File: config.mk
export PLATFORM = asap7
export DESIGN_NAME = serial_frame_rx
export DESIGN_NICKNAME = d
export VERILOG_FILES = /design/src/rtl/serial_frame_rx.sv
export SDC_FILE = /design/constraint.sdc
export NUM_CORES = 1
export LEC_CHECK = 0
export ABC_AREA = 1
export BUFFER_PORTS_ARGS = -buffer_cell BUFx2_ASAP7_75t_R
export CAP_MARGIN = 20
export CORE_AREA = 1 1 6.9 7.1
export CORNER = BC
export CTS_CLUSTER_SIZE = 30
export DETAILED_ROUTE_END_ITERATION = 7
export DIE_AREA = 0 0 7.9 8.1
export HOLD_SLACK_MARGIN = 15.0
export MAX_ROUTING_LAYER = M5
export PLACE_DENSITY = 0.79
export SETUP_SLACK_MARGIN = 20.0
export SKIP_LAST_GASP = 1
export SLEW_MARGIN = 20
export SYNTH_ARGS = -nofsm -noshare
export SYNTH_HDL_FRONTEND = slang
export SYNTH_SLANG_ARGS = --single-unit
File: constraint.sdc
# times in ps, capacitances in fF
create_clock -name io_in -period 496 [get_ports io_in]
set_clock_uncertainty 15 [all_clocks]
set_input_delay 99.2 -clock io_in [delete_from_list [all_inputs] [get_ports io_in]]
set_output_delay 99.2 -clock io_in [all_outputs]
set_load 0.5 [all_outputs]
File: src/rtl/serial_frame_rx.sv
// serial_frame_rx: preamble/start hunter, 5-bit LSB-first payload capture, 0-1-0 trailer check.
// Revision 1.0
`default_nettype none

module serial_frame_rx #(
   parameter int PREAMBLE_MIN = 4
) (
   input  logic [7:0] io_in,
   output logic [7:0] io_out
);

   typedef enum logic [1:0] {
      HUNT  = 2'd0,
      DATA  = 2'd1,
      TRAIL = 2'd2
   } state_t;

   logic clk;
   logic rst_n;
   logic serial_w;
   logic enable_w;
   logic unused_w;

   assign clk      = io_in[0];
   assign rst_n    = io_in[1];
   assign serial_w = io_in[2];
   assign enable_w = io_in[3];
   assign unused_w = ^io_in[7:4];

   state_t     state_q;
   logic [2:0] ones_q;
   logic [2:0] bit_q;
   logic [4:0] shift_q;
   logic [4:0] data_q;
   logic       valid_q;
   logic       err_q;
   logic       locked_q;

   always_ff @(posedge clk) begin
      if (!rst_n) begin
         state_q  <= HUNT;
         ones_q   <= 3'd0;
         bit_q    <= 3'd0;
         shift_q  <= 5'd0;
         data_q   <= 5'd0;
         valid_q  <= 1'b0;
         err_q    <= 1'b0;
         locked_q <= 1'b0;
      end else begin
         valid_q <= 1'b0;
         err_q   <= 1'b0;
         if (!enable_w) begin
            state_q  <= HUNT;
            ones_q   <= 3'd0;
            locked_q <= 1'b0;
         end else begin
            case (state_q)
               HUNT: begin
                  if (serial_w) begin
                     if (ones_q != 3'd7) ones_q <= ones_q + 3'd1;
                  end else if (ones_q >= 3'(PREAMBLE_MIN)) begin
                     state_q <= DATA;
                     bit_q   <= 3'd0;
                     ones_q  <= 3'd0;
                  end else begin
                     ones_q <= 3'd0;
                  end
               end
               DATA: begin
                  // Shift in from the top so d0 lands in bit 0 after five bits.
                  shift_q <= {serial_w, shift_q[4:1]};
                  if (bit_q == 3'd4) begin
                     state_q <= TRAIL;
                     bit_q   <= 3'd0;
                  end else begin
                     bit_q <= bit_q + 3'd1;
                  end
               end
               TRAIL: begin
                  // Trailer pattern is 0,1,0: only the middle position expects a 1.
                  if (serial_w != (bit_q == 3'd1)) begin
                     err_q    <= 1'b1;
                     locked_q <= 1'b0;
                     state_q  <= HUNT;
                     ones_q   <= {2'b00, serial_w};
                  end else if (bit_q == 3'd2) begin
                     data_q   <= shift_q;
                     valid_q  <= 1'b1;
                     locked_q <= 1'b1;
                     state_q  <= HUNT;
                     ones_q   <= 3'd0;
                  end else begin
                     bit_q <= bit_q + 3'd1;
                  end
               end
               default: begin
                  state_q <= HUNT;
                  ones_q  <= 3'd0;
               end
            endcase
         end
      end
   end

   assign io_out = {locked_q, err_q, valid_q, data_q};

endmodule

`default_nettype wire

==> Yosys cells after proc, flatten, opt, wreduce, memory -nomap -nowiden <==
Cells that the tools add are included.
{ "word_totals": {"input_bits": 8, "output_inout_bits": 8, "register_bits": 21} }
{ "op_classes": {"n_bitwise": 5, "addsub": 2, "reduce_logical": 12, "mux": 21, "n_eq_ne": 14, "magnitude_cmp": 1} }
{ "op_table": {"columns": ["op", "n"], "rows": [
  ["$mux W3", 9],
  ["$pmux W3 S3", 2],
  ["$mux W2", 5],
  ["$ne A2 B2 Y1 const B", 5],
  ["$ne A3 B3 Y1 const B", 3],
  ["$reduce_and A4 Y1", 2],
  ["$add A3 B1 Y3 const B", 2],
  ["$pmux W2 S3", 1],
  ["$reduce_and A2 Y1", 3],
  ["$reduce_and A3 Y1", 2],
  ["$reduce_and A6 Y1", 1],
  ["$not A1 Y1", 5],
  ["$mux W1", 4],
  ["$reduce_or A4 Y1", 1],
  ["$eq A3 B1 Y1 const B", 1],
  ["$eq A3 B2 Y1 const B", 1],
  ["$eq A3 B3 Y1 const B", 1],
  ["$ge A3 B3 Y1 const B", 1],
  ["$reduce_bool A3 Y1", 1],
  ["$eq A2 B1 Y1 const B", 1],
  ["$eq A2 B2 Y1 const B", 1],
  ["$logic_not A2 Y1", 1],
  ["$reduce_bool A2 Y1", 1],
  ["$ne A1 B1 Y1", 1]
]} }

==> Depth between registers and ports, before layout <==
Gate-level depths: netlist (run 1).
{ "logic_depth": {"ltp_word": 4, "ltp_mapped": 9, "mapped_depth_nobuf": 7} }

==> Least setup slack after synthesis (run 1) <==
OpenSTA, ideal clock, no wires.
{ "synth_timing": {"path_kind": "flip-flop to flip-flop", "from": "register bit_q[0]", "to": "register data_q[0]", "setup_time_ps": 15.4, "arrival_ps": 165.4, "setup_slack_ps": 300.2, "path_stages_with_launch": 9, "cell_sequence": "DFFHQNx1 > INVx2 > NOR2x2 > NAND3x1 > NOR2x1 > NAND2x1 > BUFx6f > OAI21x1 > NOR2x2"} }
{ "synth_via": {"elab_chain_len": 4, "word_cells_on_any_way": 5} }
{ "synth_lines": {"columns": ["element", "line", "source"], "rows": [
  ["start: declaration", "32", "logic [2:0] bit_q;"],
  ["start signal: assignment", "76", "bit_q <= bit_q + 3'd1;"],
  ["start signal: assignment", "93", "bit_q <= bit_q + 3'd1;"],
  ["$eq A3 B1 Y1", "81", "if (serial_w != (bit_q == 3'd1)) begin"],
  ["$ne A1 B1 Y1", "81", null],
  ["$not A1 Y1 (no line)", null, null],
  ["$reduce_and A4 Y1 (no line) (*)", null, null],
  ["end signal: assignment", "87", "data_q <= shift_q;"],
  ["end: declaration", "34", "logic [4:0] data_q;"]
]} }
Every way passes the cells marked *; elsewhere a longest branch is shown, timed or not.
A chain may end at the register's enable or synchronous reset.

==> results.md, run 1 <==
- Max cap viols: 0
- Slew headroom: 70.2%
- Post-synthesis sequential area ratio: 31.3%
- Total global-route track usage: 19.7%
- Synthesis-to-finish area growth: 47.8%
- Remaining DRCs: 0
- Vias post-DR: 2030
- Peak supply drop: 0.0183 V
- WS Path Type: clk2reg
- Pin count of the biggest net entering global routing: 13
- Setup Fix Bufs, Post-CTS: 0
- Synth Register Bits: 21
- Reg clk slew, reported paths: 30 ps
- Post-Syn Nets: 165
- HP Class: clk2reg
- Via-to-Cell Ratio: 6.49
- Cts hold-fix bufs: 0
- Die span in x: 7.90 um
- Final Setup Violations: 0
- Synthesized instance count: 157
- Number of library cell types mapped by synthesis: 23
- I/O Buffers: 8
- Fin Hold WS: -4.22 ps
- Cell repeated most along the worst path: BUFx2
- Synth area leaders: DFFHQNx1 31%, AOI21x1 9.5%, OAI21x1 8.9%
- Die H: 8.10 um
- Ys Warns: 1
- Starting density of the core: 56.4%
- Worst path cell trace: BUFx2 > BUFx2 > NOR2x1 > BUFx2 > BUFx2 > OAI21x1 > BUFx2 > BUFx2 > BUFx2 > INVx1 > NAND2x1 > BUFx2 > BUFx2 > OAI21x1 > AOI21x1
- Crit. End Element: flip-flop
- Initial DRC Count: 70
- Pleak: 15.7 nW
- Synth area leader: DFFHQNx1
- Vias in the first global route: 2838
- Power Density: 28600 nW/um2
- Post-cts resize count: 0
- Core footprint: 34.6 um2
- Worst Path Max Fanout: 4
- Die area: 64.0 um2
- Post-DR wirelength/cell: 1.71 um
- Global-route wire length before repair: 878 um
- Final HPWL DP: 212 um
- Outcome: finished, violations left
- Share of cells above drive strength 1: 51.3%
- Final Slew Violations: 0
- Critical path data arrival time: 443 ps
- Diode count: 0
- Num rows: 22
- First-pass DRT Iterations: 2
- WP data required: 517 ps
- Remaining Overflow, GRT: 0
- Routed Wire Length: 535 um
- Synthesized cell area: 19.6 um2
- Slew @ Worst Pin: 95.3 ps
- Final hold vios: 4
- Unrepaired setup endpoints after global routing: false
- Synth top area share: 31.3%
- Critical path launch point type: clock port
- Worst skew pair latency: 37 ps
- CP max stage cell: BUFx2
- Num ports: 16
- Failing checks: hold timing
- Synth Area per Inst: 0.125 um2
- CTS tree: built
- RD Place Congestion: 0.511
- Post-detailed-route count of antenna-violating nets: 0
- Critical path's largest stage delay: 19 ps
- Fin nets: 260
- Layout Utilization: 83.4%
- Setup TNS: 0 ps
final timing paths:
kind         slack [ps]  cells after the start      from         to
min                  -4                      5  io_in[1]   bit_q[1]
max reg2reg         224                     10  bit_q[2]  data_q[0]
max                  75                     15  io_in[2]   bit_q[2]
min reg2reg          28                      1  locked_q   locked_q
layout make-up:
class / instances / area [um2]
repair buffers: 8 / 0.583
clock buffers: 92 / 7.19
well taps: 44 / 1.28
fillers: 144 / 5.74
flip-flops and latches: 21 / 6.12
multi-input cells: 97 / 11.1
clock inverters: 28 / 1.50
inverters: 23 / 1.09
layer usage:
| metal | wire length (um) | share of wire (%) | track usage (%) | vias to the layer above |
|---|---|---|---|---|
| M1 | - | - | - | 696 |
| M2 | 119 | 22 | 9.84 | 855 |
| M3 | 208 | 39 | 11.6 | 318 |
| M4 | 116 | 22 | 27.7 | 161 |
| M5 | 91 | 17 | 33.6 | 0 |
| M6 | 0 | 0 | - | 0 |
| M7 | 0 | 0 | - | - |
sequential cells by signal (all words and copies together) (netlist names):
register / flops
bit_q: 3
data_q: 5
err_q: 1
locked_q: 1
ones_q: 3
shift_q: 5
state_q: 2
valid_q: 1
power breakdown:
part / total, mW / switching, mW / leakage (nW) / internal (mW)
Combinational: 0.00000240 / 0 / 2.40 / 0
Sequential: 0.0795 / 0 / 2.78 / 0.0795
Clock: 0.747 / 0.380 / 10.5 / 0.367
Total: 0.826 / 0.380 / 15.7 / 0.446
cell usage after synthesis:
cell type / number
INVx1: 26
DFFHQNx1: 21
AOI21x1: 16
NOR2x1: 16
OAI21x1: 15
NAND2x1: 14
NAND3x1: 8
NOR2x2: 7
BUFx2: 5
OA211x2: 5
AND2x2: 4
AND2x4: 4
BUFx6f: 3
INVx2: 3
XOR2x2: 2
AND3x1: 1
AO21x1: 1
AOI211x1: 1
AOI22x1: 1
BUFx3: 1
INVx5: 1
OA22x2: 1
OR4x1: 1
critical path: cells and delay by family:
family                 cells  cell delay [ps]
buffers and inverters     10              144
AO/OA/AOI/OAI              3               31
AND/OR/NAND/NOR            2               17
metrics by stage:
stage | hold slack [ps] | instances | total power [mW] | instance area [um2] | setup slack [ps]
after floorplan | 1.25 | 157 | 0.391 | 19.6 | 116
after global placement | -5.44 | 200 | 0.348 | 20.5 | 115
after detailed placement | -5.44 | 200 | 0.348 | 20.5 | 115
after CTS | -3.52 | 313 | 0.816 | 28.9 | 77.8
after global routing | -0.954 | 313 | 0.861 | 28.9 | 69.0
final | -4.22 | 313 | 0.826 | 28.9 | 74.8
cells in the final DEF (no fill, tap or decap), drive strengths merged:
cell	instances
NOR2	23
AND2	8
OA211	5
OA22	1
AOI21	16
AOI211	1
XOR2	2
NAND3	8
OAI21	15
AOI22	1
NAND2	14
BUF	100
INV	51
DFFHQN	21
AO21	1
OR4	1
AND3	1
logic make-up (layout without fill, tap and decap cells):
group,after synthesis,after routing,share of synthesized area [%]
compound gates,40,40,24.3
xor+xnor,2,2,1.64
buf+inv,39,151,11.8
flops,21,21,31.3
simple gates,55,55,30.9
(Power assumes the default switching activity.)
==> run 2, diff against run 1 <==
ABC_AREA = 0   (was 1)
CORE_AREA = 1 1 6.7 6.9   (was 1 1 6.9 7.1)
DIE_AREA = 0 0 7.7 7.9   (was 0 0 7.9 8.1)
PLACE_DENSITY = 0.75   (was 0.79)
clock period = 380 ps   (was 496 ps; I/O delays follow)
==> results.md, run 2 <==
- Final Slew Violations: 0
- Critical path launch point type: clock port
- Max cap viols: 0
- Starting density of the core: 49.7%
- Remaining DRCs: 0
- Critical path data arrival time: 373 ps
- Die H: 7.90 um
- Synth Area per Inst: 0.120 um2
- Initial DRC Count: 103
- Fin nets: 191
- WP data required: 402 ps
- Design Area, Final: 21.6 um2
- Worst reg2reg startpoint: state_q[0]
- # fillers: 146
- Slew headroom: 80.6%
- Synthesis-to-finish area growth: 34.9%
- CTS tree: built
- Global-route wire length before repair: 621 um
- Diode count: 0
- Final setup margin: 29.2 ps
- Most frequent cells after synthesis: 22 x INVx1, 21 x DFFHQNx1, 17 x NAND2x1, 17 x OA211x2, 10 x AND3x1
- Final HPWL DP: 182 um
- Hold EP: valid_q
- Ys Warns: 1
- Worst flop-to-flop path endpoint: bit_q[0]
- M2 wire length: 88 um
- Post-synthesis sequential area ratio: 38.3%
- M3 wire len: 159 um
- Unrepaired setup endpoints after global routing: false
- Crit. End Element: flip-flop
- Hold Crit Depth: 3
- Critical path's largest stage delay: 22 ps
- M4 WL: 84 um
- Synth area leader: DFFHQNx1
- Die area: 60.8 um2
- Post-DR wirelength/cell: 1.60 um
- Post-detailed-route count of antenna-violating nets: 0
- Ys async rst share: 0%
- HP Class: clk2reg
- Power Density: 32400 nW/um2
- Outcome: finished, violations left
- Remaining Overflow, GRT: 0
- Cts hold-fix bufs: 0
- Largest regs: data_q (5), shift_q (5)
- Synth Register Bits: 21
- Worst Path Max Fanout: 4
- Via-to-Cell Ratio: 6.43
- Core footprint: 32.1 um2
- Non-Filler Instances: 235
- Pin count of the biggest net entering global routing: 13
- Final Setup Violations: 0
- Total placed cells including tap cells: 173
- Worst skew pair latency: 36 ps
- I/O Buffers: 8
- Post-cts resize count: 0
- Worst path cell trace: BUFx2 > BUFx3 > OA211x2 > BUFx2 > BUFx2 > INVx1 > AND3x1 > BUFx2 > BUFx2 > NAND2x1 > BUFx2 > BUFx2 > AO21x2
- RD Place Congestion: 0.536
- Number of library cell types mapped by synthesis: 24
- Total power: 0.698 mW
- Num rows: 21
- Setup TNS: 0 ps
- Total global-route track usage: 13.7%
- Post-placement cell area: 16.9 um2
- Routed Wire Length: 377 um
- Cell repeated most along the worst path: BUFx2
- Reg2reg setup slack: 129 ps
- Layout Utilization: 67.1%
- Fin Hold WS: -5.02 ps
- Commonest non-fill, non-tap cell in the layout: BUFx2
- Share of cells above drive strength 1: 53.9%
- Synthesized cell area: 16.0 um2
- Hold_sp: io_in[1]
- Failing checks: hold timing
- Post-Syn Nets: 141
- Vias in the first global route: 2130
- Post-place setup slack: 64.6 ps
- First-pass DRT Iterations: 4
- Ys flop type: DFFHQNx1
- Pleak: 11.7 nW
- Bufs and invs on worst path: 9
- Crit-path leading delay family: buffers and inverters
- Synth area leaders: DFFHQNx1 38%, OA211x2 12%, NAND2x1 9.3%
- Num ports: 16
- Peak supply drop: 0.0149 V
- Worst path depth: 13
- Vias post-DR: 1510
- Final hold vios: 11
- CP max stage cell: OA211x2
- Reg2reg path depth: 11
- Synth top area share: 38.3%
- Synthesized instance count: 133
- Setup Fix Bufs, Post-CTS: 0
- Die span in x: 7.70 um
- Reg clk slew, reported paths: 28 ps
- WS Path Type: clk2reg
- Most frequent cell after synthesis: INVx1
- Most frequent cells in the layout: 60 x BUFx2, 26 x INVx1, 21 x DFFHQNx1
- Slew @ Worst Pin: 62.2 ps
## run 2: routing by layer
layer / global-route usage (%) / share of wire, %
M2: 7.67 / 23
M4: 18.5 / 22
M7: - / 0
M5: 20.6 / 12
M3: 10.1 / 42
M6: - / 0
## run 2: cell type report
cell class              instances  area [um2]  area share (%)
flip-flops and latches         21        6.12            28.4
repair buffers                  8       0.583            2.70
clock buffers                  57        4.45            20.6
inverters                      20       0.904            4.19
well taps                      42        1.22            5.68
multi-input cells              79        7.90            36.6
clock inverters                 8       0.379            1.76
## run 2: how the worst max path moves through the flow
stage                end     start  slack (ps)
6_report        bit_q[1]  io_in[2]          29
5_1_grt         bit_q[1]  io_in[2]          22
2_1_floorplan  ones_q[0]  io_in[2]          66
3_5_place_dp   ones_q[0]  io_in[2]          65
3_3_place_gp   ones_q[0]  io_in[2]          65
4_1_cts         bit_q[1]  io_in[2]          28
## run 2: tightest hold or removal path: stages
cell and delay, ps:
BUFx2 11, BUFx2 19, AND2x2 16
## run 2: power breakdown
part | switching (mW) | leakage [nW] | total [mW] | internal [mW]
registers | 0 | 2.78 | 0.104 | 0.104
logic | 0 | 2.06 | 0.00000206 | 0
clock network | 0.276 | 6.89 | 0.594 | 0.318
total | 0.276 | 11.7 | 0.698 | 0.422
## run 2: logic make-up (layout without fill, tap and decap cells)
group	Yosys count	after routing	share of synthesized area (%)
AND/OR/NAND/NOR	47	47	26.8
buffers and inverters	33	93	12.2
AO/OA/AOI/OAI	31	31	21.6
flip-flops	21	21	38.3
XOR/XNOR	1	1	1.00
==> run 3, diff against run 2 <==
CORE_AREA = 1 1 6.3 6.5   (was 1 1 6.7 6.9)
DIE_AREA = 0 0 7.3 7.5   (was 0 0 7.7 7.9)
PLACE_DENSITY = 0.81   (was 0.75)
clock period = 440 ps   (was 380 ps; I/O delays follow)
==> results.md, run 3 (same netlist as run 2, synthesis figures left out) <==
- Reg2reg path depth: 11
- Switch Pwr: 0.242 mW
- Most frequent cells in the layout: 61 x BUFx2, 26 x INVx1, 21 x DFFHQNx1
- Final hold vios: 10
- Setup TNS: 0 ps
- I/O Buffers: 8
- Num ports: 16
- Starting density of the core: 56.5%
- Reg power frac: 14.5%
- Outcome: finished, violations left
- Max cap viols: 0
- CTS tree: built
- HP Class: clk2reg
- Num rows: 20
- Power Internal: 0.377 mW
- Post-place setup slack: 94.6 ps
- Remaining DRCs: 0
- Final setup margin: 58.4 ps
- Switching part of the total: 39.1%
- M3 wire len: 150 um
- Synthesis-to-finish area growth: 35.8%
- Initial DRC Count: 47
- Comb pwr share: 0%
- Diode count: 0
- Final Slew Violations: 0
- Layout Utilization: 76.7%
- Hold EP: valid_q
- Die span in x: 7.30 um
- Largest regs: data_q (5), shift_q (5)
- Worst Path Max Fanout: 4
- Power Density: 28500 nW/um2
- Clk pwr share: 85.5%
- Final Setup Violations: 0
- WS Path Type: clk2reg
- Peak supply drop: 0.0166 V
- Reg2reg setup slack: 192 ps
- Pleak: 11.9 nW
- Setup Fix Bufs, Post-CTS: 0
- Worst flop-to-flop path endpoint: bit_q[1]
- Vias post-DR: 1525
- Core footprint: 28.3 um2
- Commonest non-fill, non-tap cell in the layout: BUFx2
- Remaining Overflow, GRT: 0
- Post-cts resize count: 0
- Hold_sp: io_in[1]
- Fin Hold WS: -5.20 ps
- Worst reg2reg startpoint: state_q[1]
- M4 WL: 74 um
- Fin nets: 191
- Routed Wire Length: 372 um
- Failing checks: hold timing
- Final HPWL DP: 172 um
- Slew headroom: 81.2%
- WP data required: 462 ps
- Total global-route track usage: 16.4%
- Hold Crit Depth: 3
- Reg clk slew, reported paths: 27 ps
- Vias in the first global route: 2002
- Critical path launch point type: clock port
- Worst skew pair latency: 36 ps
- First-pass DRT Iterations: 4
- Worst Setup SP: io_in[2]
- Die area: 54.8 um2
- Unrepaired setup endpoints after global routing: false
- M2 wire length: 84 um
- Critical path data arrival time: 404 ps
- RD Place Congestion: 0.533
- Post-DR wirelength/cell: 1.60 um
- Global-route wire length before repair: 628 um
- Crit. End Element: flip-flop
- Share of cells above drive strength 1: 53.9%
- Cts hold-fix bufs: 0
- Die H: 7.50 um
- Pin count of the biggest net entering global routing: 12
- Via-to-Cell Ratio: 6.55
- Post-detailed-route count of antenna-violating nets: 0
- Slew @ Worst Pin: 60.0 ps
## run 3: power groups by stage
stage	Combinational, mW	Sequential [mW]	Clock (mW)
after detailed placement	0.00000206	0.0926	0.184
final	0.00000206	0.0897	0.529
after floorplan	0.00000213	0.0926	0.214
after global placement	0.00000206	0.0926	0.184
after CTS	0.00000206	0.0897	0.522
after global routing	0.00000206	0.0897	0.558
## run 3: cell type report
cell class / count / area [um2]
tap: 40 / 1.17
timing repair buffer: 8 / 0.583
sequential: 21 / 6.12
inverter: 20 / 0.904
clock buffer: 57 / 4.64
multi-input combinational: 79 / 7.90
fill: 133 / 6.59
clock inverter: 8 / 0.379
## run 3: through the flow
step                power, mW  instances  instance area (um2)
finish                  0.618        233                 21.7
global route            0.648        233                 21.7
CTS                     0.612        233                 21.7
detailed placement      0.277        171                 16.8
global placement        0.277        171                 16.8
floorplan               0.306        133                 16.0
## run 3: worst max-delay path, stage by stage
cell and delay, ps:
BUFx2 12, BUFx2 17, OA211x2 22, BUFx2 15, BUFx2 14, INVx1 6
AND3x1 17, BUFx2 14, BUFx2 15, NAND2x1 6, BUFx2 14, BUFx2 14
AO21x2 17
## run 3: how the worst max path moves through the flow
stage,to,slack [ps],cells past startpoint
floorplan,ones_q[0],96,6
global placement,ones_q[0],95,5
detailed placement,ones_q[0],95,5
CTS,bit_q[1],60,13
global route,bit_q[1],54,13
finish,bit_q[1],58,13
## run 3: routing by layer
metal / vias up / track usage [%] / share of wire [%]
M1: 549 / - / -
M2: 659 / 9.16 / 23
M3: 212 / 9.49 / 40
M4: 105 / 22.2 / 20
M5: 0 / 27.8 / 17
M6: 0 / - / 0
M7: - / - / 0
